This run uses the IHP SG13G2 PDK with a modified .lib file. The gates' delay, capacitance and power values were changed, so the results differ from those of the original IHP SG13G2. The other PDK files (.lef, .gds, wire RC) are unchanged.

File: config.mk
export PLATFORM = ihp-sg13g2
export DESIGN_NAME = noc_traffic_gen
export DESIGN_NICKNAME = d
export VERILOG_FILES = /design/src/rtl/noc_traffic_gen.sv
export SDC_FILE = /design/constraint.sdc
export NUM_CORES = 1
export LEC_CHECK = 0
export BUFFER_PORTS_ARGS = -buffer_cell sg13g2_buf_2
export CORE_AREA = 25 25 207 210
export DETAILED_ROUTE_END_ITERATION = 8
export DIE_AREA = 0 0 232 235
export LIB_FILES = /design/modified/sg13g2_stdcell_typ_1p20V_25C.lib
export PLACE_DENSITY = 0.79
export SKIP_LAST_GASP = 1
export SLEW_MARGIN = 20
export SYNTH_ARGS = -nofsm -noshare
export SYNTH_HDL_FRONTEND = slang
export SYNTH_SLANG_ARGS = --single-unit
File: constraint.sdc
create_clock -name clk -period 1.5 [get_ports clk]
set_input_delay 0.3 -clock clk [delete_from_list [all_inputs] [get_ports clk]]
set_output_delay 0.3 -clock clk [all_outputs]
set_load 0.02 [all_outputs]
File: src/rtl/noc_traffic_gen.sv
// Packet source for one NoC injection port: streams head/body/tail flits under valid/ready,
// with run-time body length, packet count, inter-packet gap and fixed or sweep destination.
module noc_traffic_gen #(
  parameter int MAX_BODY = 8,
  parameter int MESH_X   = 4,
  parameter int MESH_Y   = 4,
  parameter int SRC_X    = 0,
  parameter int SRC_Y    = 0,
  parameter int GAP_W    = 8,
  parameter int CNT_W    = 16,
  localparam int BL_W      = $clog2(MAX_BODY) + 1,
  localparam int FLIT_SIZE = 34
) (
  input  logic                 clk,
  input  logic                 reset_n,
  input  logic                 i_start,
  input  logic                 i_sweep,
  input  logic [7:0]           i_dest_x,
  input  logic [7:0]           i_dest_y,
  input  logic [BL_W-1:0]      i_body_len,
  input  logic [CNT_W-1:0]     i_num_packets,
  input  logic [GAP_W-1:0]     i_gap,
  output logic [FLIT_SIZE-1:0] o_flit,
  output logic                 o_valid,
  input  logic                 i_ready,
  output logic                 o_busy,
  output logic                 o_done,
  output logic [CNT_W-1:0]     o_pkt_count,
  output logic [CNT_W-1:0]     o_flit_count
);

  // state | meaning
  // IDLE  | waiting for a rising edge of i_start
  // HEAD  | head flit presented (destination x/y)
  // BODY  | body flits presented, {seq, index}
  // TAIL  | tail flit presented, reserved = seq
  // GAP   | idle cycles between tail and next head
  // DONE  | one-cycle run-complete pulse
  typedef enum logic [2:0] {
    S_IDLE,
    S_HEAD,
    S_BODY,
    S_TAIL,
    S_GAP,
    S_DONE
  } state_t;

  // Flit layout: [33:32] type, [31:0] type-specific payload.
  localparam logic [1:0] FT_HEAD = 2'd1;
  localparam logic [1:0] FT_BODY = 2'd2;
  localparam logic [1:0] FT_TAIL = 2'd3;

  localparam logic       SRC_AT_ORIGIN = (SRC_X == 0) && (SRC_Y == 0);
  localparam logic [7:0] PTR0_X = (SRC_AT_ORIGIN && MESH_X > 1) ? 8'd1 : 8'd0;
  localparam logic [7:0] PTR0_Y = (SRC_AT_ORIGIN && MESH_X == 1) ? 8'd1 : 8'd0;

  state_t               state, state_nx;
  logic                 start_q;
  logic                 sweep_q, sweep_nx;
  logic [7:0]           dest_x_q, dest_x_nx;
  logic [7:0]           dest_y_q, dest_y_nx;
  logic [BL_W-1:0]      body_len_q, body_len_nx;
  logic [CNT_W-1:0]     num_pkts_q, num_pkts_nx;
  logic [GAP_W-1:0]     gap_q, gap_nx;
  logic [GAP_W-1:0]     gap_cnt, gap_cnt_nx;
  logic [BL_W-1:0]      idx, idx_nx;
  logic [15:0]          seq, seq_nx;
  logic [7:0]           ptr_x, ptr_x_nx;
  logic [7:0]           ptr_y, ptr_y_nx;
  logic [CNT_W-1:0]     pkt_cnt, pkt_cnt_nx;
  logic [CNT_W-1:0]     flit_cnt, flit_cnt_nx;
  logic [FLIT_SIZE-1:0] flit_q, flit_nx;
  logic                 valid_q, valid_nx;
  logic                 busy_q, busy_nx;
  logic                 done_q, done_nx;

  logic                 xfer;
  logic                 start_rise;
  logic                 limit_hit;
  logic [15:0]          ptr_adv;
  logic [7:0]           head_x, head_y;

  function automatic logic [15:0] ptr_inc(input logic [7:0] x, input logic [7:0] y);
    logic [7:0] nx;
    logic [7:0] ny;
    nx = x + 8'd1;
    ny = y;
    if (x == 8'(MESH_X - 1)) begin
      nx = '0;
      ny = (y == 8'(MESH_Y - 1)) ? 8'd0 : y + 8'd1;
    end
    return {nx, ny};
  endfunction

  function automatic logic [15:0] ptr_step(input logic [7:0] x, input logic [7:0] y);
    logic [15:0] p;
    p = ptr_inc(x, y);
    if (p == {8'(SRC_X), 8'(SRC_Y)}) p = ptr_inc(p[15:8], p[7:0]);
    return p;
  endfunction

  assign xfer       = valid_q & i_ready;
  assign start_rise = i_start & ~start_q;
  assign ptr_adv    = ptr_step(ptr_x, ptr_y);
  assign limit_hit  = (num_pkts_q != '0) && ((pkt_cnt + CNT_W'(1)) == num_pkts_q);

  always_ff @(posedge clk or negedge reset_n) begin
    if (!reset_n) begin
      state <= S_IDLE;
    end else begin
      state <= state_nx;
    end
  end

  always_comb begin
    state_nx    = state;
    sweep_nx    = sweep_q;
    dest_x_nx   = dest_x_q;
    dest_y_nx   = dest_y_q;
    body_len_nx = body_len_q;
    num_pkts_nx = num_pkts_q;
    gap_nx      = gap_q;
    gap_cnt_nx  = gap_cnt;
    idx_nx      = idx;
    seq_nx      = seq;
    ptr_x_nx    = ptr_x;
    ptr_y_nx    = ptr_y;
    pkt_cnt_nx  = pkt_cnt;
    flit_cnt_nx = flit_cnt;

    if (xfer) flit_cnt_nx = flit_cnt + CNT_W'(1);

    case (state)
      S_IDLE: begin
        if (start_rise) begin
          sweep_nx    = i_sweep;
          dest_x_nx   = i_dest_x;
          dest_y_nx   = i_dest_y;
          body_len_nx = (i_body_len > BL_W'(MAX_BODY)) ? BL_W'(MAX_BODY) : i_body_len;
          num_pkts_nx = i_num_packets;
          gap_nx      = i_gap;
          pkt_cnt_nx  = '0;
          flit_cnt_nx = '0;
          seq_nx      = '0;
          state_nx    = S_HEAD;
        end
      end
      S_HEAD: begin
        if (xfer) begin
          idx_nx   = '0;
          state_nx = (body_len_q != '0) ? S_BODY : S_TAIL;
        end
      end
      S_BODY: begin
        if (xfer) begin
          if (idx == body_len_q - BL_W'(1)) state_nx = S_TAIL;
          else idx_nx = idx + BL_W'(1);
        end
      end
      S_TAIL: begin
        if (xfer) begin
          pkt_cnt_nx = pkt_cnt + CNT_W'(1);
          seq_nx     = seq + 16'd1;
          ptr_x_nx   = ptr_adv[15:8];
          ptr_y_nx   = ptr_adv[7:0];
          if (limit_hit || !i_start) begin
            state_nx = S_DONE;
          end else if (gap_q == '0) begin
            state_nx = S_HEAD;
          end else begin
            gap_cnt_nx = gap_q;
            state_nx   = S_GAP;
          end
        end
      end
      S_GAP: begin
        if (!i_start) state_nx = S_DONE;
        else if (gap_cnt == GAP_W'(1)) state_nx = S_HEAD;
        else gap_cnt_nx = gap_cnt - GAP_W'(1);
      end
      S_DONE: state_nx = S_IDLE;
      default: state_nx = S_IDLE;
    endcase
  end

  // Output flit is built from next-state values so every output is a flop.
  always_comb begin
    head_x   = sweep_nx ? ptr_x_nx : dest_x_nx;
    head_y   = sweep_nx ? ptr_y_nx : dest_y_nx;
    flit_nx  = '0;
    valid_nx = 1'b0;
    case (state_nx)
      S_HEAD: begin
        flit_nx  = {FT_HEAD, 1'b1, head_x, head_y, 15'd0};
        valid_nx = 1'b1;
      end
      S_BODY: begin
        flit_nx  = {FT_BODY, seq_nx, 16'(idx_nx)};
        valid_nx = 1'b1;
      end
      S_TAIL: begin
        flit_nx  = {FT_TAIL, 16'd0, seq_nx};
        valid_nx = 1'b1;
      end
      default: begin
        flit_nx  = '0;
        valid_nx = 1'b0;
      end
    endcase
    busy_nx = (state_nx == S_HEAD) || (state_nx == S_BODY) ||
              (state_nx == S_TAIL) || (state_nx == S_GAP);
    done_nx = (state_nx == S_DONE);
  end

  always_ff @(posedge clk or negedge reset_n) begin
    if (!reset_n) begin
      start_q    <= 1'b0;
      sweep_q    <= 1'b0;
      dest_x_q   <= '0;
      dest_y_q   <= '0;
      body_len_q <= '0;
      num_pkts_q <= '0;
      gap_q      <= '0;
      gap_cnt    <= '0;
      idx        <= '0;
      seq        <= '0;
      ptr_x      <= PTR0_X;
      ptr_y      <= PTR0_Y;
      pkt_cnt    <= '0;
      flit_cnt   <= '0;
      flit_q     <= '0;
      valid_q    <= 1'b0;
      busy_q     <= 1'b0;
      done_q     <= 1'b0;
    end else begin
      start_q    <= i_start;
      sweep_q    <= sweep_nx;
      dest_x_q   <= dest_x_nx;
      dest_y_q   <= dest_y_nx;
      body_len_q <= body_len_nx;
      num_pkts_q <= num_pkts_nx;
      gap_q      <= gap_nx;
      gap_cnt    <= gap_cnt_nx;
      idx        <= idx_nx;
      seq        <= seq_nx;
      ptr_x      <= ptr_x_nx;
      ptr_y      <= ptr_y_nx;
      pkt_cnt    <= pkt_cnt_nx;
      flit_cnt   <= flit_cnt_nx;
      flit_q     <= flit_nx;
      valid_q    <= valid_nx;
      busy_q     <= busy_nx;
      done_q     <= done_nx;
    end
  end

  assign o_flit       = flit_q;
  assign o_valid      = valid_q;
  assign o_busy       = busy_q;
  assign o_done       = done_q;
  assign o_pkt_count  = pkt_cnt;
  assign o_flit_count = flit_cnt;

endmodule

File: ihp-sg13g2_excerpts/config.mk
# From ihp-sg13g2/config.mk (excerpt)
# The design's config.mk overrides what is set with ?=.
export DONT_USE_CELLS += \
sg13g2_lgcp_1 \
sg13g2_sighold \
sg13g2_slgcp_1 \
sg13g2_dfrbp_2
export MIN_ROUTING_LAYER    ?= Metal2
export MAX_ROUTING_LAYER    ?= Metal5
File: ihp-sg13g2_excerpts/tech.lef
# From ihp-sg13g2/lef/sg13g2_tech.lef (excerpt)
LAYER Metal1
  TYPE ROUTING ;
  DIRECTION HORIZONTAL ;
  PITCH 0.42 ;
  WIDTH 0.16 ;
END Metal1
LAYER Metal2
  TYPE ROUTING ;
  DIRECTION VERTICAL ;
  PITCH 0.48 ;
  WIDTH 0.20 ;
END Metal2
LAYER Metal3
  TYPE ROUTING ;
  DIRECTION HORIZONTAL ;
  PITCH 0.42 ;
  WIDTH 0.20 ;
END Metal3
LAYER Metal4
  TYPE ROUTING ;
  DIRECTION VERTICAL ;
  PITCH 0.48 ;
  WIDTH 0.20 ;
END Metal4
LAYER Metal5
  TYPE ROUTING ;
  DIRECTION HORIZONTAL ;
  PITCH 0.42 ;
  WIDTH 0.20 ;
END Metal5
# From ihp-sg13g2/lef/sg13g2_stdcell.lef (excerpt)
SITE CoreSite
  CLASS CORE ;
  SIZE 0.48 BY 3.78 ;
END CoreSite
File: ihp-sg13g2_excerpts/setRC.tcl
# From ihp-sg13g2/setRC.tcl (excerpt)
# kohm/um and pF/um, for estimates until the routed wires are extracted.
set_layer_rc -layer Metal2 -resistance 2.53519E-03 -capacitance 1.69121E-04
set_layer_rc -layer Metal3 -resistance 1.54329E-03 -capacitance 1.82832E-04
set_layer_rc -layer Metal4 -resistance 6.31424E-04 -capacitance 1.66454E-04
set_layer_rc -layer Metal5 -resistance 6.84051E-04 -capacitance 8.57431E-05
set_wire_rc -signal -resistance 2.07259E-03 -capacitance 1.73072E-04
set_wire_rc -clock -resistance 2.48603E-03 -capacitance 1.44812E-04
File: ihp-sg13g2_excerpts/modified/cells.lib
/* modified .lib: these are not the original PDK's values */
/* An excerpt, not the whole library; the values are the modified ones that the flow read. Cells:
   for some kinds of gate, the type with the most total area after synthesis of run 1. It also
   covers part of the worst setup path after synthesis of run 1. Some of that path's arcs have their
   delay table, with only the index points near the path's slews and loads. Where several tables fit
   an arc's edges, the slowest sets its delay; tables that set no delay on this path are left out.
   The other tables are samples, cut to their first index points. Other cells, attributes and tables
   are omitted. */
/* /design/modified/sg13g2_stdcell_typ_1p20V_25C.lib (modified) */
library (sg13g2_stdcell_typ_1p20V_25C) {
  delay_model : table_lookup;
  capacitive_load_unit (1,pf);
  leakage_power_unit : "1pW";
  time_unit : "1ns";
  voltage_unit : "1V";
  nom_voltage : 1.2;
  power_lut_template (POWER_7x7ds1) {
    variable_1 : input_transition_time;
    variable_2 : total_output_net_capacitance;
  }
  lu_table_template (TIMING_DELAY_7x7ds1) {
    variable_1 : input_net_transition;
    variable_2 : total_output_net_capacitance;
  }
  power_lut_template (passive_POWER_7x1ds1) {
    variable_1 : input_transition_time;
  }
  cell (sg13g2_a21oi_1) {
    area : 9.072;
    cell_leakage_power : 186.598;
    pin (Y) {
      direction : "output";
      function : "!((A1*A2)+B1)";
    }
    pin (A1) {
      direction : "input";
      capacitance : 0.00265225;
    }
    pin (A2) {
      direction : "input";
      capacitance : 0.00268355;
    }
    pin (B1) {
      direction : "input";
      capacitance : 0.0025329;
    }
  }
  cell (sg13g2_a221oi_1) {
    area : 14.5152;
    pin (Y) {
      direction : "output";
      function : "!((A1*A2)+(B1*B2)+C1)";
      timing () {
        related_pin : "B2";
        timing_sense : negative_unate;
        timing_type : combinational;
        when : "(A1 * !A2 * B1 * !C1)";
        cell_rise (TIMING_DELAY_7x7ds1) {
          index_1 ("0.0186, 0.0966, 0.174");
          index_2 ("0.001, 0.0234");
          values ( \
            "0.105189, 0.300762", \
            "0.133542, 0.330838", \
            "0.154339, 0.357054" \
          );
        }
      }
    }
    pin (A1) {
      direction : "input";
      capacitance : 0.00261056;
    }
    pin (A2) {
      direction : "input";
      capacitance : 0.00264217;
    }
    pin (B1) {
      direction : "input";
      capacitance : 0.00257359;
    }
    pin (B2) {
      direction : "input";
      capacitance : 0.00265812;
    }
    pin (C1) {
      direction : "input";
      capacitance : 0.00251319;
    }
  }
  cell (sg13g2_and2_1) {
    area : 9.072;
    cell_leakage_power : 202.287;
    pin (X) {
      direction : "output";
      function : "(A*B)";
      timing () {
        related_pin : "A";
        timing_sense : positive_unate;
        timing_type : combinational;
        cell_rise (TIMING_DELAY_7x7ds1) {
          index_1 ("0.0186, 0.0966, 0.174");
          index_2 ("0.001, 0.0234");
          values ( \
            "0.051712, 0.105364", \
            "0.07682, 0.131231", \
            "0.0932966, 0.148352" \
          );
        }
      }
    }
    pin (A) {
      direction : "input";
      capacitance : 0.00177979;
    }
    pin (B) {
      direction : "input";
      capacitance : 0.00177528;
    }
  }
  cell (sg13g2_buf_1) {
    area : 7.2576;
    cell_leakage_power : 176.507;
    pin (X) {
      direction : "output";
      function : "A";
    }
    pin (A) {
      direction : "input";
      capacitance : 0.00176544;
    }
  }
  cell (sg13g2_buf_16) {
    area : 45.36;
    pin (X) {
      direction : "output";
      function : "A";
      timing () {
        related_pin : "A";
        timing_sense : positive_unate;
        timing_type : combinational;
        cell_rise (TIMING_DELAY_7x7ds1) {
          index_1 ("0.0186, 0.0966");
          index_2 ("0.001, 0.3744, 0.624");
          values ( \
            "0.0604472, 0.140337, 0.187923", \
            "0.101099, 0.182278, 0.229764" \
          );
        }
      }
    }
    pin (A) {
      direction : "input";
      capacitance : 0.0132989;
    }
  }
  cell (sg13g2_dfrbpq_1) {
    area : 48.9888;
    cell_leakage_power : 918.929;
    pin (Q) {
      direction : "output";
      function : "IQ";
      timing () {
        related_pin : "CLK";
        timing_sense : non_unate;
        timing_type : rising_edge;
        cell_rise (TIMING_DELAY_7x7ds1) {
          index_1 ("0.0186, 0.0966");
          index_2 ("0.0234, 0.039");
          values ( \
            "0.232634, 0.278116", \
            "0.272687, 0.318291" \
          );
        }
      }
    }
    pin (CLK) {
      direction : "input";
      capacitance : 0.00235423;
      internal_power () {
        rise_power (passive_POWER_7x1ds1) {
          index_1 ("0.0186, 0.0966, 0.174");
          values ( \
            "0.019111, 0.0184427, 0.0184883" \
          );
        }
      }
    }
    pin (D) {
      direction : "input";
      capacitance : 0.00120668;
    }
    pin (RESET_B) {
      direction : "input";
      capacitance : 0.00432366;
    }
    ff (IQ,IQN) {
      clear : "RESET_B'";
      clocked_on : "CLK";
      next_state : "D";
    }
  }
  cell (sg13g2_inv_1) {
    area : 5.4432;
    cell_leakage_power : 111.516;
    pin (Y) {
      direction : "output";
      function : "!(A)";
      timing () {
        related_pin : "A";
        timing_sense : negative_unate;
        timing_type : combinational;
        cell_rise (TIMING_DELAY_7x7ds1) {
          index_1 ("0.0186, 0.0966, 0.174");
          index_2 ("0.001, 0.0234");
          values ( \
            "0.0150122, 0.0619747", \
            "0.0290784, 0.0929867", \
            "0.0361053, 0.117552" \
          );
        }
      }
    }
    pin (A) {
      direction : "input";
      capacitance : 0.00246601;
    }
  }
  cell (sg13g2_mux2_1) {
    area : 18.144;
    cell_leakage_power : 443.41;
    pin (X) {
      direction : "output";
      function : "(!S*A0)+(S*A1)";
      internal_power () {
        related_pin : "S";
        rise_power (POWER_7x7ds1) {
          index_1 ("0.0186, 0.0966");
          index_2 ("0.001, 0.0234, 0.039");
          values ( \
            "0.0137967, 0.0143752, 0.014417", \
            "0.0136579, 0.014207, 0.0142958" \
          );
        }
      }
    }
    pin (A0) {
      direction : "input";
      capacitance : 0.002002;
    }
    pin (A1) {
      direction : "input";
      capacitance : 0.00207692;
    }
    pin (S) {
      direction : "input";
      capacitance : 0.00363622;
    }
  }
  cell (sg13g2_mux2_2) {
    area : 19.9584;
    pin (X) {
      direction : "output";
      function : "(!S*A0)+(S*A1)";
      timing () {
        related_pin : "S";
        timing_sense : negative_unate;
        timing_type : combinational;
        when : "(A0 * !A1)";
        cell_fall (TIMING_DELAY_7x7ds1) {
          index_1 ("0.0966, 0.174, 0.3294");
          index_2 ("0.001, 0.0468, 0.078");
          values ( \
            "0.170119, 0.239503, 0.272803", \
            "0.188869, 0.258083, 0.291529", \
            "0.215834, 0.285009, 0.318287" \
          );
        }
      }
    }
    pin (A0) {
      direction : "input";
      capacitance : 0.0019959;
    }
    pin (A1) {
      direction : "input";
      capacitance : 0.00207019;
    }
    pin (S) {
      direction : "input";
      capacitance : 0.00363037;
    }
  }
  cell (sg13g2_nand2_1) {
    area : 7.2576;
    cell_leakage_power : 98.3072;
    pin (Y) {
      direction : "output";
      function : "!(A*B)";
    }
    pin (A) {
      direction : "input";
      capacitance : 0.00225103;
    }
    pin (B) {
      direction : "input";
      capacitance : 0.00232293;
    }
  }
  cell (sg13g2_nand3_1) {
    area : 9.072;
    pin (Y) {
      direction : "output";
      function : "!(A*B*C)";
      timing () {
        related_pin : "C";
        timing_sense : negative_unate;
        timing_type : combinational;
        cell_fall (TIMING_DELAY_7x7ds1) {
          index_1 ("0.0186, 0.0966, 0.174");
          index_2 ("0.001, 0.0234");
          values ( \
            "0.050293, 0.169411", \
            "0.0729458, 0.196911", \
            "0.0879023, 0.220161" \
          );
        }
      }
    }
    pin (A) {
      direction : "input";
      capacitance : 0.00224622;
    }
    pin (B) {
      direction : "input";
      capacitance : 0.0023474;
    }
    pin (C) {
      direction : "input";
      capacitance : 0.00232375;
    }
  }
  cell (sg13g2_nor2_1) {
    area : 7.2576;
    cell_leakage_power : 88.7281;
    pin (Y) {
      direction : "output";
      function : "!(A+B)";
    }
    pin (A) {
      direction : "input";
      capacitance : 0.00246295;
    }
    pin (B) {
      direction : "input";
      capacitance : 0.00236444;
    }
  }
  cell (sg13g2_nor4_2) {
    area : 21.7728;
    pin (Y) {
      direction : "output";
      function : "!(A+B+C+D)";
      timing () {
        related_pin : "A";
        timing_sense : negative_unate;
        timing_type : combinational;
        cell_rise (TIMING_DELAY_7x7ds1) {
          index_1 ("0.0186, 0.0966");
          index_2 ("0.001, 0.0468");
          values ( \
            "0.106756, 0.370669", \
            "0.131194, 0.395635" \
          );
        }
      }
    }
    pin (A) {
      direction : "input";
      capacitance : 0.00466469;
    }
    pin (B) {
      direction : "input";
      capacitance : 0.0046309;
    }
    pin (C) {
      direction : "input";
      capacitance : 0.00459437;
    }
    pin (D) {
      direction : "input";
      capacitance : 0.00448252;
    }
  }
  cell (sg13g2_o21ai_1) {
    area : 9.072;
    cell_leakage_power : 157.034;
    pin (Y) {
      direction : "output";
      function : "!((A1+A2)*B1)";
      timing () {
        related_pin : "A1";
        timing_sense : negative_unate;
        timing_type : combinational;
        cell_fall (TIMING_DELAY_7x7ds1) {
          index_1 ("0.0186, 0.0966, 0.174");
          index_2 ("0.001, 0.0234");
          values ( \
            "0.0268788, 0.0820027", \
            "0.0424631, 0.102402", \
            "0.0521339, 0.119653" \
          );
        }
      }
      internal_power () {
        related_pin : "B1";
        rise_power (POWER_7x7ds1) {
          index_1 ("0.0186, 0.0966");
          index_2 ("0.001, 0.0234");
          values ( \
            "0.00258921, 0.00337439", \
            "0.00235473, 0.00301353" \
          );
        }
      }
    }
    pin (A1) {
      direction : "input";
      capacitance : 0.00236009;
    }
    pin (A2) {
      direction : "input";
      capacitance : 0.00233842;
    }
    pin (B1) {
      direction : "input";
      capacitance : 0.00224674;
    }
  }
  cell (sg13g2_or3_1) {
    area : 12.7008;
    cell_leakage_power : 153.623;
    pin (X) {
      direction : "output";
      function : "(A+B+C)";
      timing () {
        related_pin : "C";
        timing_sense : positive_unate;
        timing_type : combinational;
        cell_rise (TIMING_DELAY_7x7ds1) {
          index_1 ("0.0186, 0.0966");
          index_2 ("0.001, 0.0234");
          values ( \
            "0.0332756, 0.072288", \
            "0.0546618, 0.0942041" \
          );
        }
      }
    }
    pin (A) {
      direction : "input";
      capacitance : 0.00217915;
    }
    pin (B) {
      direction : "input";
      capacitance : 0.00212321;
    }
    pin (C) {
      direction : "input";
      capacitance : 0.00201859;
    }
  }
  cell (sg13g2_xnor2_1) {
    area : 14.5152;
    cell_leakage_power : 276.569;
    pin (Y) {
      direction : "output";
      function : "!(A^B)";
      timing () {
        related_pin : "A";
        timing_sense : non_unate;
        timing_type : combinational;
        cell_rise (TIMING_DELAY_7x7ds1) {
          index_1 ("0.0186, 0.0966");
          index_2 ("0.001, 0.0234");
          values ( \
            "0.0375333, 0.128626", \
            "0.0565371, 0.150822" \
          );
        }
      }
    }
    pin (A) {
      direction : "input";
      capacitance : 0.00505961;
    }
    pin (B) {
      direction : "input";
      capacitance : 0.00457948;
    }
  }
}
Results with the modified .lib:
======== Use of the excerpt's cells after synthesis of run 1 ========
instances and area
  cell type                      count  total area (um^2)
  dfrbpq_1                       161    7,887.2
  mux2_1                         54     979.8
  o21ai_1                        79     716.7
  nand2_1                        77     558.8
  xnor2_1                        34     493.5
  nor2_1                         58     420.9
  buf_1                          54     391.9
  a21oi_1                        40     362.9
  nand3_1                        33     299.4
  inv_1                          32     174.2
  and2_1                         15     136.1
  or3_1                          7      88.9
  nor4_2                         3      65.3
  buf_16                         1      45.4
  mux2_2                         2      39.9
  a221oi_1                       2      29.0
  types not in the excerpt (22)  194    2,278.7
  total                          846    14,968.6

======== Slew, load and delay along the worst setup path after synthesis of run 1 ========
No wires, ideal clock.
launch
  path type ............................... reg2reg
  launch clock arrival .................... 0.0000 ns
arc by arc
  cell type  pins    edge in and out  input transition (ns)  fanout  load capacitance (pF)  arc delay (ns)
  dfrbpq_1   CLK->Q  rise->rise       0.0000                 2       0.0268                 0.2330
  buf_8      A->X    rise->rise       0.1226                 10      0.0252                 0.1206
  nand3_1    B->Y    rise->fall       0.0333                 1       0.0020                 0.0566
  buf_2      A->X    fall->fall       0.0392                 7       0.0209                 0.1053
  nor4_2     A->Y    fall->rise       0.0486                 6       0.0173                 0.2102
  mux2_2     S->X    rise->fall       0.2038                 1       0.0026                 0.1964
  a221oi_1   B2->Y   fall->rise       0.0321                 1       0.0024                 0.1225
  nand3_1    C->Y    rise->fall       0.0987                 1       0.0066                 0.1042
  buf_8      A->X    fall->fall       0.0726                 4       0.0113                 0.0999
  o21ai_1    A1->Y   fall->rise       0.0236                 1       0.0030                 0.0480
  buf_4      A->X    rise->rise       0.0427                 5       0.0092                 0.0977
  or3_1      C->X    rise->rise       0.0302                 1       0.0068                 0.0466
  buf_8      A->X    rise->rise       0.0249                 7       0.0281                 0.0751
  buf_16     A->X    rise->rise       0.0299                 10      0.0241                 0.0713
  o21ai_1    A1->Y   rise->fall       0.0222                 1       0.0012                 0.0281
at the end point
  arrival time ............................ 1.6155 ns
  data required time ...................... 1.3777 ns
  path slack .............................. -0.2378 ns

Results with the modified .lib:
==> key figures, run 1 <==
Clock tree
  • Clock latency on the worst-skew pair: 370 ps
  • H-tree Lvls: 5
  • CTS tree: done
  • Num CTS Buffers: 49
  • Root buf cell: buf_8
  • Num Clock Sinks: 161
  • Reg clk slew, reported paths: around 30 ps
  • Clock Tree Buf Depth: 3

Floorplanning
  • Die footprint: ~0.055 mm²
  • Chip Height: 235 µm
  • Tap Count: 0
  • Starting density of the core: 45.47%
  • Placement row count: 48
  • Die X-Extent: 232 µm
  • Core area: 0.03292 mm²
  • # IOs: 118

STA
  • Setup-failing EPs final: 42
  • Worst Tran Pin Value: about 250 ps
  • Hold Vio Cnt, Final: 0
  • Fin. max-slew vios: 0
  • Final worst-path cycle share: 108.1%
  • Minimum clock period: 1622 ps
  • Max-fanout violation count: 1
  • FMAX: 616.5 MHz
  • Worst slew margin: 89.90%
  • Clock Skew: 9.287 ps
  • Hold Worst Slack: between 80 and 90 ps
  • RSZ-0062 raised after global routing: true
  • Worst Setup Slack, final: -122.1 ps

Pwr
  • Pwr Density: 1264 mW/mm²
  • Peak supply drop: around 18 mV
  • Leakage power: 1.275 µW

Status
  • Status: complete, but fails checks
  • Failing checks: fanout limit, setup timing

Detailed routing
  • Starting DRT DRC Count: 385
  • Final ANT Viol Nets: 0
  • Via Count: 6846
  • DRT Wirelength: 31960 µm
  • Avg WL per Cell: around 30 µm
  • Vias per cell: 6.269
  • DRC errors left: 0
  • Drt first pass iters: 5

Logic synthesis
  • Primary FF master, synth: dfrbpq_1
  • Post-synthesis simple-gate area fraction: 20.32%
  • Mapped cell area: ~0.015 mm²
  • Yosys warns: 1
  • Mux share of post-synthesis cell area: under 10%
  • #FFs+latches synth: 161
  • Synth Instances: 846
  • Sequential area share after synthesis: 52.69%
  • Syn nets: between 800 and 900
  • Netlist cell types: 38
  • Post-synthesis xor/xnor area fraction: under 10%
  • Main combinational cell family by area after synthesis: simple AND/OR/NAND/NOR gates
  • Mapped Avg Cell Area: roughly 18 µm²
  • Fraction of the mapped netlist area in compound gates: 8.629%

Finish
  • Layout Area Growth over Synthesis: 20.86%
  • Most frequent cells in the layout: dfrbpq_1 (151), buf_2 (134), buf_1 (130)
  • Post-Layout Cell Count: 1092
  • Multi-input logic area: 0.006218 mm²
  • Nets: 1140
  • Design Area, Final: 0.01809 mm²
  • Fraction of layout cells with a size suffix above 1: 20.79%
  • Sequential cell area: 0.007905 mm²
  • Number of fill cells: 1733
  • Most common cell after layout, fill and taps aside: dfrbpq_1
  • # diodes: 0

Setup path
  • Most Frequent Cell on Critical Path: o21ai_1
  • Crit-path cells: nand4_1 > nor4_2 > mux2_2 > a221oi_1 > nand3_1 > buf_2 > o21ai_1 > or3_2 > buf_1 > o21ai_1
  • Crit path DAT: 1860 ps
  • Crit path max fanout: 6
  • Setup Crit Path Kind: flip-flop to flip-flop
  • Delay-heaviest family, CP: simple AND/OR/NAND/NOR gates
  • Element type at the critical path end: flip-flop
  • WP data required: 1740 ps
  • Slowest stage delay, CP: 190 ps
  • Crit path buf inv count: 2
  • Slowest cell on crit path: dfrbpq_2
  • Type of origin of the critical path: flip-flop

Global route
  • GRT Residual Overflow: 0
  • Largest net degree at the start of global routing: 17
  • Vias in the first global route: 7024
  • Initial antenna violation count: 0
  • First-pass GRT wire length: 48560 µm
  • Gr usage total: 7.694%

Flow run
  • Max-cap viol count: 0

Hold path
  • Worst hold path type: input pin to flip-flop

Placement
  • Detailed Place HPWL: 24540 µm
  • Post-DP Area: 0.01637 mm²
  • # port buffers: 117
  • Placed cells: 1029
  • RePlAce Congestion: 0.5325
==> worst register-to-register path, stage delays in order, from the launching register on <==
cell and delay [ps]:
dfrbpq_2 190, nand4_1 110, nor4_2 190, mux2_2 190
a221oi_1 160, nand3_1 160, buf_2 140, o21ai_1 70
or3_2 110, buf_1 90, o21ai_1 70
==> Yosys cell counts, types with 4 or more instances <==
cell	count	share of area (%)
inv_1	32	1.2
or4_1	4	0.39
nor2_1	58	2.8
and4_1	4	0.39
nand3_1	33	2.0
a21oi_1	40	2.4
o21ai_1	79	4.8
nand4_1	19	1.4
nor4_1	19	1.4
a21o_1	9	0.76
nand2_1	77	3.7
nand2b_1	12	0.73
nand3b_1	5	0.42
mux2_1	54	6.5
nor3_1	20	1.2
xnor2_1	34	3.3
or3_1	7	0.59
buf_8	10	1.6
and2_1	15	0.91
and3_1	8	0.68
buf_1	54	2.6
xor2_1	20	1.9
dfrbpq_1	161	53
nor2b_1	32	1.9
a22oi_1	5	0.36
or2_1	9	0.55
buf_2	6	0.36
==> area by class of cell <==
| cell class | instances | area share, % |
|---|---|---|
| clock inverters | 1 | 0.03009 |
| inverters | 32 | 0.9628 |
| repair buffers | 268 | 12.55 |
| flip-flops and latches | 161 | 43.70 |
| multi-input cells | 579 | 34.37 |
| clock buffers | 51 | 8.394 |
==> metal layers <==
layer   part of all wire [%]  wire length [µm]  GRT usage, %
Metal3                    43             13860         11.99
Metal2                    54             17220         19.45
Metal5                  0.16                51             0
Metal4                   2.6               829        0.1930
==> power by group <==
group	internal, µW	switching (µW)
registers	12900	520
clock network	3930	1250
logic	2470	1800
total	19300	3570
==> state kept, by name, summed over array words and instances, names as in the netlist <==
| register | count |
|---|---|
| ptr_y | 8 |
| o_valid | 1 |
| ptr_x | 8 |
| o_done | 1 |
| seq | 16 |
| o_flit | 34 |
| start_q | 1 |
| dest_x_q | 8 |
| o_flit_count | 16 |
| gap_cnt | 8 |
| body_len_q | 4 |
| idx | 4 |
| sweep_q | 1 |
| dest_y_q | 8 |
| o_busy | 1 |
| o_pkt_count | 16 |
| num_pkts_q | 16 |
| gap_q | 8 |
| state | 2 |
==> timing repair <==
| item | 4_1_cts | 5_1_grt |
|---|---|---|
| pin swaps | 2 | 26 |
| hold endpoints to repair | 0 | 1 |
| setup buffers | 2 | 8 |
| gates resized for setup | 8 | 10 |
| endpoints found under the setup margin | 44 | 48 |
| cloned | 0 | 0 |
| hold buffers | 0 | 1 |
==> final timing paths <==
check,slack (ps),start,endpoint,depth (start not counted)
setup / recovery,-120,o_pkt_count[12],o_flit[16],10
hold / removal,80,i_num_packets[1],num_pkts_q[1],3
setup reg to reg,-120,o_pkt_count[12],o_flit[16],10
hold reg to reg,280,gap_cnt[6],gap_cnt[6],2
max in group asynchronous,750,reset_n,o_flit_count[2],4
min in group asynchronous,360,reset_n,o_flit[33],2
==> cells by family after synthesis <==
kind of cell	count (synthesis)
and+or+nand+nor	333
DFF	161
buffers and inverters	106
xor gates and xnor gates	54
AOI/OAI and AO/OA	136
muxes	56
==> through the flow <==
step	power [µW]	utilization, %	setup TNS [ps]	setup WS [ps]
floorplan	16530	-	-4356	-167.2
finish	22870	54.95	-2662	-122.1
global route	23540	54.95	-9204	-242.9
global placement	17420	49.71	-463.5	-40.17
detailed placement	17530	49.71	-3498	-138.6
CTS	22790	54.54	-3891	-141.3
No activity file was read; power rests on OpenSTA's default activity.
==> inputs of run 2 (changes only) <==
--- a/config.mk
+++ b/config.mk
@@ -16,3 +16,4 @@
 export SYNTH_ARGS = -nofsm -noshare
 export SYNTH_HDL_FRONTEND = slang
 export SYNTH_SLANG_ARGS = --single-unit
+export TNS_END_PERCENT = 20
Results with the modified .lib:
==> run 2 against run 1 <==
The run still ends with fanout limit, setup timing unresolved. Power shrank 0.25%. Setup slack better by 5.5 ps. Non-clock buffer count fell by 5. Core utilization decreased by 0.20 points. Critical path type unchanged. Critical endpoint is now o_flit[2]. Largest power group unchanged. Highest routed layer unchanged.
==> key figures, run 2 (synthesis gave the netlist of run 1 again) <==
Status
  • Status: complete, but fails checks (unchanged)
  • Failing checks: fanout limit, setup timing (unchanged)

STA
  • RSZ-0062 raised after global routing: true (unchanged)
  • Hold Vio Cnt, Final: 0 (unchanged)
  • Minimum clock period: 1617 ps (was 1622 ps)
  • Worst slew margin: 89.66% (was 89.90%)
  • Clock Skew: 4.861 ps (was 9.287 ps)
  • Fin. max-slew vios: 0 (unchanged)
  • Final TNS setup: -2313 ps (was -2662 ps)
  • FMAX: 618.6 MHz (was 616.5 MHz)
  • Final worst-path cycle share: 107.8% (was 108.1%)
  • Setup-failing EPs final: 43 (was 42)
  • Hold Worst Slack: 73.65 ps (was 81.87 ps)
  • Max-fanout violation count: 1 (unchanged)
  • Worst Setup Slack, final: -116.6 ps (was -122.1 ps)
  • Worst Tran Pin Value: 259.2 ps (was 253.3 ps)

Detailed routing
  • Via Count: 6804 (was 6846)
  • Metal3 WL: 13010 µm (was 13860 µm)
  • Starting DRT DRC Count: 402 (was 385)
  • Avg WL per Cell: 28.73 µm (was 29.26 µm)
  • Vias per cell: 6.259 (was 6.269)
  • Final ANT Viol Nets: 0 (unchanged)
  • DRT Wirelength: 31230 µm (was 31960 µm)
  • DRC errors left: 0 (unchanged)
  • Metal4 WL: 1482 µm (was 829 µm)
  • Metal2 Wirelength: 16670 µm (was 17220 µm)
  • Drt first pass iters: 5 (unchanged)

Global route
  • Grt Metal4 use: 0.6514% (was 0.1930%)
  • Largest net degree at the start of global routing: 17 (unchanged)
  • Gr usage total: 7.515% (was 7.694%)
  • GRT Max-Usage Layer: Metal2 (unchanged)
  • GRT Residual Overflow: 0 (unchanged)
  • First-pass GRT wire length: 47280 µm (was 48560 µm)
  • Metal2 Use GR: 18.93% (was 19.45%)
  • Metal3 Track Usage GR: 11.40% (was 11.99%)
  • Initial antenna violation count: 0 (unchanged)
  • Vias in the first global route: 6810 (was 7024)

Clock tree
  • Num CTS Buffers: 49 (unchanged)
  • Num Clock Sinks: 161 (unchanged)
  • Reg clk slew, reported paths: 30 ps (about the same)
  • Root buf cell: buf_8 (unchanged)
  • Clock Tree Buf Depth: 3 (unchanged)
  • Clock latency on the worst-skew pair: 370 ps (about the same)
  • CTS tree: done (unchanged)
  • H-tree Lvls: 5 (unchanged)

Setup path
  • Critical path startpoint: o_pkt_count[7] (was o_pkt_count[12])
  • WP data required: 1740 ps (about the same)
  • Slowest cell on crit path: nor4_2 (was dfrbpq_2)
  • Element type at the critical path end: flip-flop (unchanged)
  • Setup Crit Path Kind: flip-flop to flip-flop (unchanged)
  • Crit-path cells: nand4_1 > nor4_2 > mux2_2 > a221oi_1 > nand3_1 > buf_2 > o21ai_1 > buf_8 > buf_8 > nand3_1 > o21ai_1 (was nand4_1 > nor4_2 > mux2_2 > a221oi_1 > nand3_1 > buf_2 > o21ai_1 > or3_2 > buf_1 > o21ai_1)
  • Crit path DAT: 1860 ps (about the same)
  • Type of origin of the critical path: flip-flop (unchanged)
  • Slowest stage delay, CP: 200 ps (was 190 ps)
  • RR Startpoint: o_pkt_count[7] (was o_pkt_count[12])
  • Crit path max fanout: 8 (was 6)

Pwr
  • Peak supply drop: 22.72 mV (was 18.05 mV)
  • Clk network pwr share: 22.6% (was 22.7%)
  • Sw Pwr: 3522 µW (was 3568 µW)
  • Switching Fraction: 15.44% (was 15.60%)
  • Pwr Density: 1266 mW/mm² (was 1264 mW/mm²)
  • Leakage power: 1.281 µW (was 1.275 µW)
  • Sequential share of power: 58.8% (was 58.7%)
  • Gate power share: 18.5% (was 18.7%)
  • Pint: 19290 µW (was 19300 µW)

Finish
  • Util after Layout: 54.76% (was 54.95%)
  • Nets: 1135 (was 1140)
  • # diodes: 0 (unchanged)
  • Most frequent cells in the layout: dfrbpq_1 (152), buf_2 (140), buf_1 (120) (was dfrbpq_1 (151), buf_2 (134), buf_1 (130))
  • Number of fill cells: 1736 (was 1733)
  • Fraction of layout cells with a size suffix above 1: 20.70% (was 20.79%)
  • Layout Area Growth over Synthesis: 20.42% (was 20.86%)
  • Most common cell after layout, fill and taps aside: dfrbpq_1 (unchanged)
  • Max reg flops: 34 (unchanged)
  • Post-Layout Cell Count: 1087 (was 1092)

Flow run
  • Max-cap viol count: 0 (unchanged)

Floorplanning
  • Chip Height: 235 µm (unchanged)
  • # IOs: 118 (unchanged)
  • Die X-Extent: 232 µm (unchanged)
  • Core area: 0.03292 mm² (unchanged)
  • Placement row count: 48 (unchanged)
  • Tap Count: 0 (unchanged)
  • Die footprint: 0.05452 mm² (unchanged)
  • Starting density of the core: 45.47% (unchanged)

Placement
  • RePlAce Congestion: 0.5504 (was 0.5325)
  • # port buffers: 117 (unchanged)
  • Placed cells: 1024 (was 1029)
  • Detailed Place HPWL: 23920 µm (was 24540 µm)

Hold path
  • HP Start: i_start (was i_num_packets[1])
  • Worst hold path type: input pin to flip-flop (unchanged)
==> run 2: critical path, delay by kind of cell, from the launching register on <==
family | cells | cell delay [ps]
and+or+nand+nor | 4 | 540
AOI/OAI and AO/OA | 3 | 250
muxes | 1 | 190
buffers and inverters | 3 | 320
DFF | 1 | 180
==> run 2: final timing paths <==
path	endpoint	slack, ps	cells after the start
setup / recovery	o_flit[2]	-120	11
hold / removal	start_q	70	1
setup reg to reg	o_flit[2]	-120	11
hold reg to reg	o_pkt_count[15]	290	2
max in group asynchronous	o_flit[33]	730	4
min in group asynchronous	gap_q[7]	200	1
==> run 2: cell type report <==
class	instances	area, µm²	share of cell area [%]
sequential	161	7904	43.84
multi-input combinational	579	6180	34.28
timing repair buffer	263	2244	12.45
clock buffer	51	1519	8.425
inverter	32	174.2	0.9663
clock inverter	1	5.443	0.03020
==> run 2: layer usage <==
metal   up-vias  part of all wire [%]
Metal5        -                  0.19
Metal4        9                   4.7
Metal3      227                    42
Metal2     3078                    53
Metal1     3490                     -
==> run 2: repair_timing <==
action	4_1_cts	5_1_grt
endpoints found under the hold margin	0	0
setup buffers	11	6
gates resized for setup	6	13
hold buffers	0	0
pin swaps	10	11
setup endpoints to repair	38	48
==> run 2: power groups by stage <==
| stage | Clock, µW | Sequential, µW | Combinational, µW |
|---|---|---|---|
| detailed placement | 0 | 13500 | 3960 |
| global placement | 0 | 13500 | 3880 |
| finish | 5170 | 13400 | 4230 |
| CTS | 5190 | 13400 | 4140 |
| global route | 5390 | 13500 | 4590 |
| floorplan | 0 | 13400 | 3050 |
==> run 2: per-stage QoR <==
step	power, µW	area (µm²)	worst slack, ps
3_3_place_gp	17350	16300	-51.24
2_1_floorplan	16460	15020	-167.4
3_5_place_dp	17460	16300	-109.5
6_report	22810	18030	-116.6
4_1_cts	22740	17950	-112.8
5_1_grt	23500	18030	-238.8
==> inputs of run 3 (changes only) <==
--- a/config.mk
+++ b/config.mk
@@ -16,4 +16,4 @@
 export SYNTH_ARGS = -nofsm -noshare
 export SYNTH_HDL_FRONTEND = slang
 export SYNTH_SLANG_ARGS = --single-unit
-export TNS_END_PERCENT = 20
+export TNS_END_PERCENT = 1
Results with the modified .lib:
==> run 3 against run 2 <==
The flow still finishes with violations (fanout limit, setup timing). Global-route usage about the same. Core utilization down 0.17 points. Sequential share of layout area up 0.13 points. Sequential power about the same. Clock power about the same. Hold slack about the same. Highest routed layer is now Metal4. Cell area down 0.30%. Via count down 1.0%. Power down 0.48%. Register-to-register slack about the same. Clock skew about the same. Critical path type unchanged. Critical path depth unchanged.
==> key figures, run 3 (synthesis gave the netlist of run 1 again) <==
Floorplanning
  • Tap Count: 0 (unchanged)
  • # IOs: 118 (unchanged)
  • Die X-Extent: 232 µm (unchanged)
  • Die footprint: 0.05452 mm² (unchanged)
  • Core area: 0.03292 mm² (unchanged)
  • Placement row count: 48 (unchanged)
  • Starting density of the core: 45.47% (unchanged)
  • Chip Height: 235 µm (unchanged)

Status
  • Status: complete, but fails checks (unchanged)
  • Failing checks: fanout limit, setup timing (unchanged)

STA
  • Clock Skew: 4.853 ps (was 4.861 ps)
  • FMAX: 622.7 MHz (was 618.6 MHz)
  • Max-fanout violation count: 1 (unchanged)
  • Final TNS setup: -2514 ps (was -2313 ps)
  • Hold Vio Cnt, Final: 0 (unchanged)
  • Worst slew margin: 89.09% (was 89.66%)
  • Worst Setup Slack, final: -105.9 ps (was -116.6 ps)
  • Minimum clock period: 1606 ps (was 1617 ps)
  • Setup-failing EPs final: 39 (was 43)
  • Fin. max-slew vios: 0 (unchanged)
  • RSZ-0062 raised after global routing: true (unchanged)
  • Final worst-path cycle share: 107.1% (was 107.8%)
  • Worst Tran Pin Value: 273.6 ps (was 259.2 ps)

Detailed routing
  • Starting DRT DRC Count: 421 (was 402)
  • Metal3 WL: 12990 µm (was 13010 µm)
  • Via Count: 6733 (was 6804)
  • Metal2 Wirelength: 16430 µm (was 16670 µm)
  • Drt first pass iters: 5 (unchanged)
  • DRC errors left: 0 (unchanged)
  • Avg WL per Cell: 28.53 µm (was 28.73 µm)
  • Max layer used: Metal4 (was Metal5)
  • DRT Wirelength: 30980 µm (was 31230 µm)
  • Vias per cell: 6.200 (was 6.259)
  • Final ANT Viol Nets: 0 (unchanged)
  • Metal4 WL: 1558 µm (was 1482 µm)

Pwr
  • Pint: 19210 µW (was 19290 µW)
  • Gate power share: 18.2% (was 18.5%)
  • Clk network pwr share: 22.8% (was 22.6%)
  • Sw Pwr: 3492 µW (was 3522 µW)
  • Switching Fraction: 15.38% (was 15.44%)
  • Peak supply drop: 22.72 mV (about the same)
  • Pwr Density: 1263 mW/mm² (was 1266 mW/mm²)
  • Leakage power: 1.282 µW (was 1.281 µW)
  • Sequential share of power: 59.1% (was 58.8%)

Global route
  • Initial antenna violation count: 0 (unchanged)
  • Largest net degree at the start of global routing: 17 (unchanged)
  • Gr usage total: 7.507% (was 7.515%)
  • GRT Residual Overflow: 0 (unchanged)
  • First-pass GRT wire length: 47240 µm (was 47280 µm)
  • Vias in the first global route: 6808 (was 6810)

Finish
  • Most common cell after layout, fill and taps aside: dfrbpq_1 (unchanged)
  • Max reg flops: 34 (unchanged)
  • Fraction of layout cells with a size suffix above 1: 20.26% (was 20.70%)
  • Nets: 1134 (was 1135)
  • Most frequent cells in the layout: dfrbpq_1 (152), buf_2 (141), buf_1 (120) (was dfrbpq_1 (152), buf_2 (140), buf_1 (120))
  • Design Area, Final: 0.01797 mm² (was 0.01803 mm²)
  • # diodes: 0 (unchanged)
  • Layout Area Growth over Synthesis: 20.06% (was 20.42%)
  • Util after Layout: 54.59% (was 54.76%)

Setup path
  • Capturing point of the worst reg2reg path: o_flit[2] (unchanged)
  • Crit path max fanout: 8 (unchanged)
  • R2r setup slk: -110 ps (was -120 ps)
  • Element type at the critical path end: flip-flop (unchanged)
  • Slowest cell on crit path: nor4_2 (unchanged)
  • RR Startpoint: o_pkt_count[7] (unchanged)
  • Worst setup path endpoint: o_flit[2] (unchanged)
  • Setup Crit Path Kind: flip-flop to flip-flop (unchanged)
  • Crit path DAT: 1850 ps (was 1860 ps)
  • R2r worst-path depth: 11 (unchanged)
  • WP data required: 1750 ps (was 1740 ps)
  • Type of origin of the critical path: flip-flop (unchanged)
  • Crit-path cells: nand4_1 > nor4_2 > mux2_2 > a221oi_1 > nand3_1 > buf_2 > o21ai_1 > buf_8 > buf_8 > nand3_1 > o21ai_1 (unchanged)
  • Slowest stage delay, CP: 200 ps (about the same)
  • Critical path startpoint: o_pkt_count[7] (unchanged)

Clock tree
  • Num CTS Buffers: 49 (unchanged)
  • H-tree Lvls: 5 (unchanged)
  • Root buf cell: buf_8 (unchanged)
  • CTS tree: done (unchanged)
  • Clock Tree Buf Depth: 3 (unchanged)
  • Hold buffers post-CTS: 0 (unchanged)
  • Clock latency on the worst-skew pair: 370 ps (about the same)
  • Reg clk slew, reported paths: 30 ps (about the same)
  • Num Clock Sinks: 161 (unchanged)

Hold path
  • Worst hold path type: input pin to flip-flop (unchanged)
  • HP Start: i_start (unchanged)

Placement
  • Detailed Place HPWL: 23920 µm (unchanged)
  • RePlAce Congestion: 0.5504 (unchanged)
  • Setup Slack @ Placement: -109.5 ps (unchanged)
  • # port buffers: 117 (unchanged)
  • Post-DP Area: 0.01630 mm² (unchanged)

Flow run
  • Max-cap viol count: 0 (unchanged)
## run 3: cell types whose count changed in the layout (fill, tap and decap cells not counted)
cell,previous run,this run
buf_8,38,36
nor2b_1,30,32
nor2b_2,2,0
buf_2,140,141
nor3_1,18,19
nor3_2,5,4
or3_1,6,7
or3_2,3,2
## run 3: metrics by stage
step                power [µW]  hold WS [ps]  instances
CTS                      22660         55.73       1086
detailed placement       17460         269.7       1024
floorplan                16460         249.2        846
global placement         17350         265.3       1024
finish                   22710         73.87       1086
global route             23390         50.20       1086
## run 3: per-layer routing
| metal | track usage, % | up-vias |
|---|---|---|
| Metal1 | - | 3484 |
| Metal2 | 18.91 | 3028 |
| Metal3 | 11.40 | 221 |
| Metal4 | 0.6514 | 0 |
| Metal5 | 0 | - |
## run 3: power groups by stage
| stage | Combinational [µW] | Clock (µW) | Sequential, µW |
|---|---|---|---|
| after floorplan | 3050 | 0 | 13400 |
| after global placement | 3880 | 0 | 13500 |
| after detailed placement | 3960 | 0 | 13500 |
| after CTS | 4060 | 5190 | 13400 |
| after global routing | 4490 | 5390 | 13500 |
| final | 4130 | 5170 | 13400 |
## run 3: worst min path at each step
stage | cells after the start | slack [ps] | to
floorplan | 2 | 250 | gap_cnt[6]
global placement | 2 | 270 | gap_cnt[6]
detailed placement | 2 | 270 | gap_cnt[6]
CTS | 3 | 60 | num_pkts_q[0]
global route | 1 | 50 | start_q
finish | 1 | 70 | start_q
## run 3: timing repair
item / 4_1_cts / 5_1_grt
gates resized for setup: 3 / 9
setup endpoints to repair: 38 / 48
setup buffers: 10 / 0
endpoints found under the hold margin: 0 / 0
pin swaps: 4 / 5
cloned: 0 / 0
## run 3: final cells by class
cell class / count / area [µm²]
Sequential cell: 161 / 7904
Clock buffer: 51 / 1519
Clock inverter: 1 / 5.443
Fill cell: 1742 / 14950
Timing Repair Buffer: 262 / 2206
Inverter: 32 / 174.2
Multi-Input combinational cell: 579 / 6164
## run 3: critical path, delay by kind of cell, from the launching register on
family	cells	cell delay (ps)
compound gates	3	250
buf+inv	3	320
flops	1	180
mux	1	190
simple gates	4	530
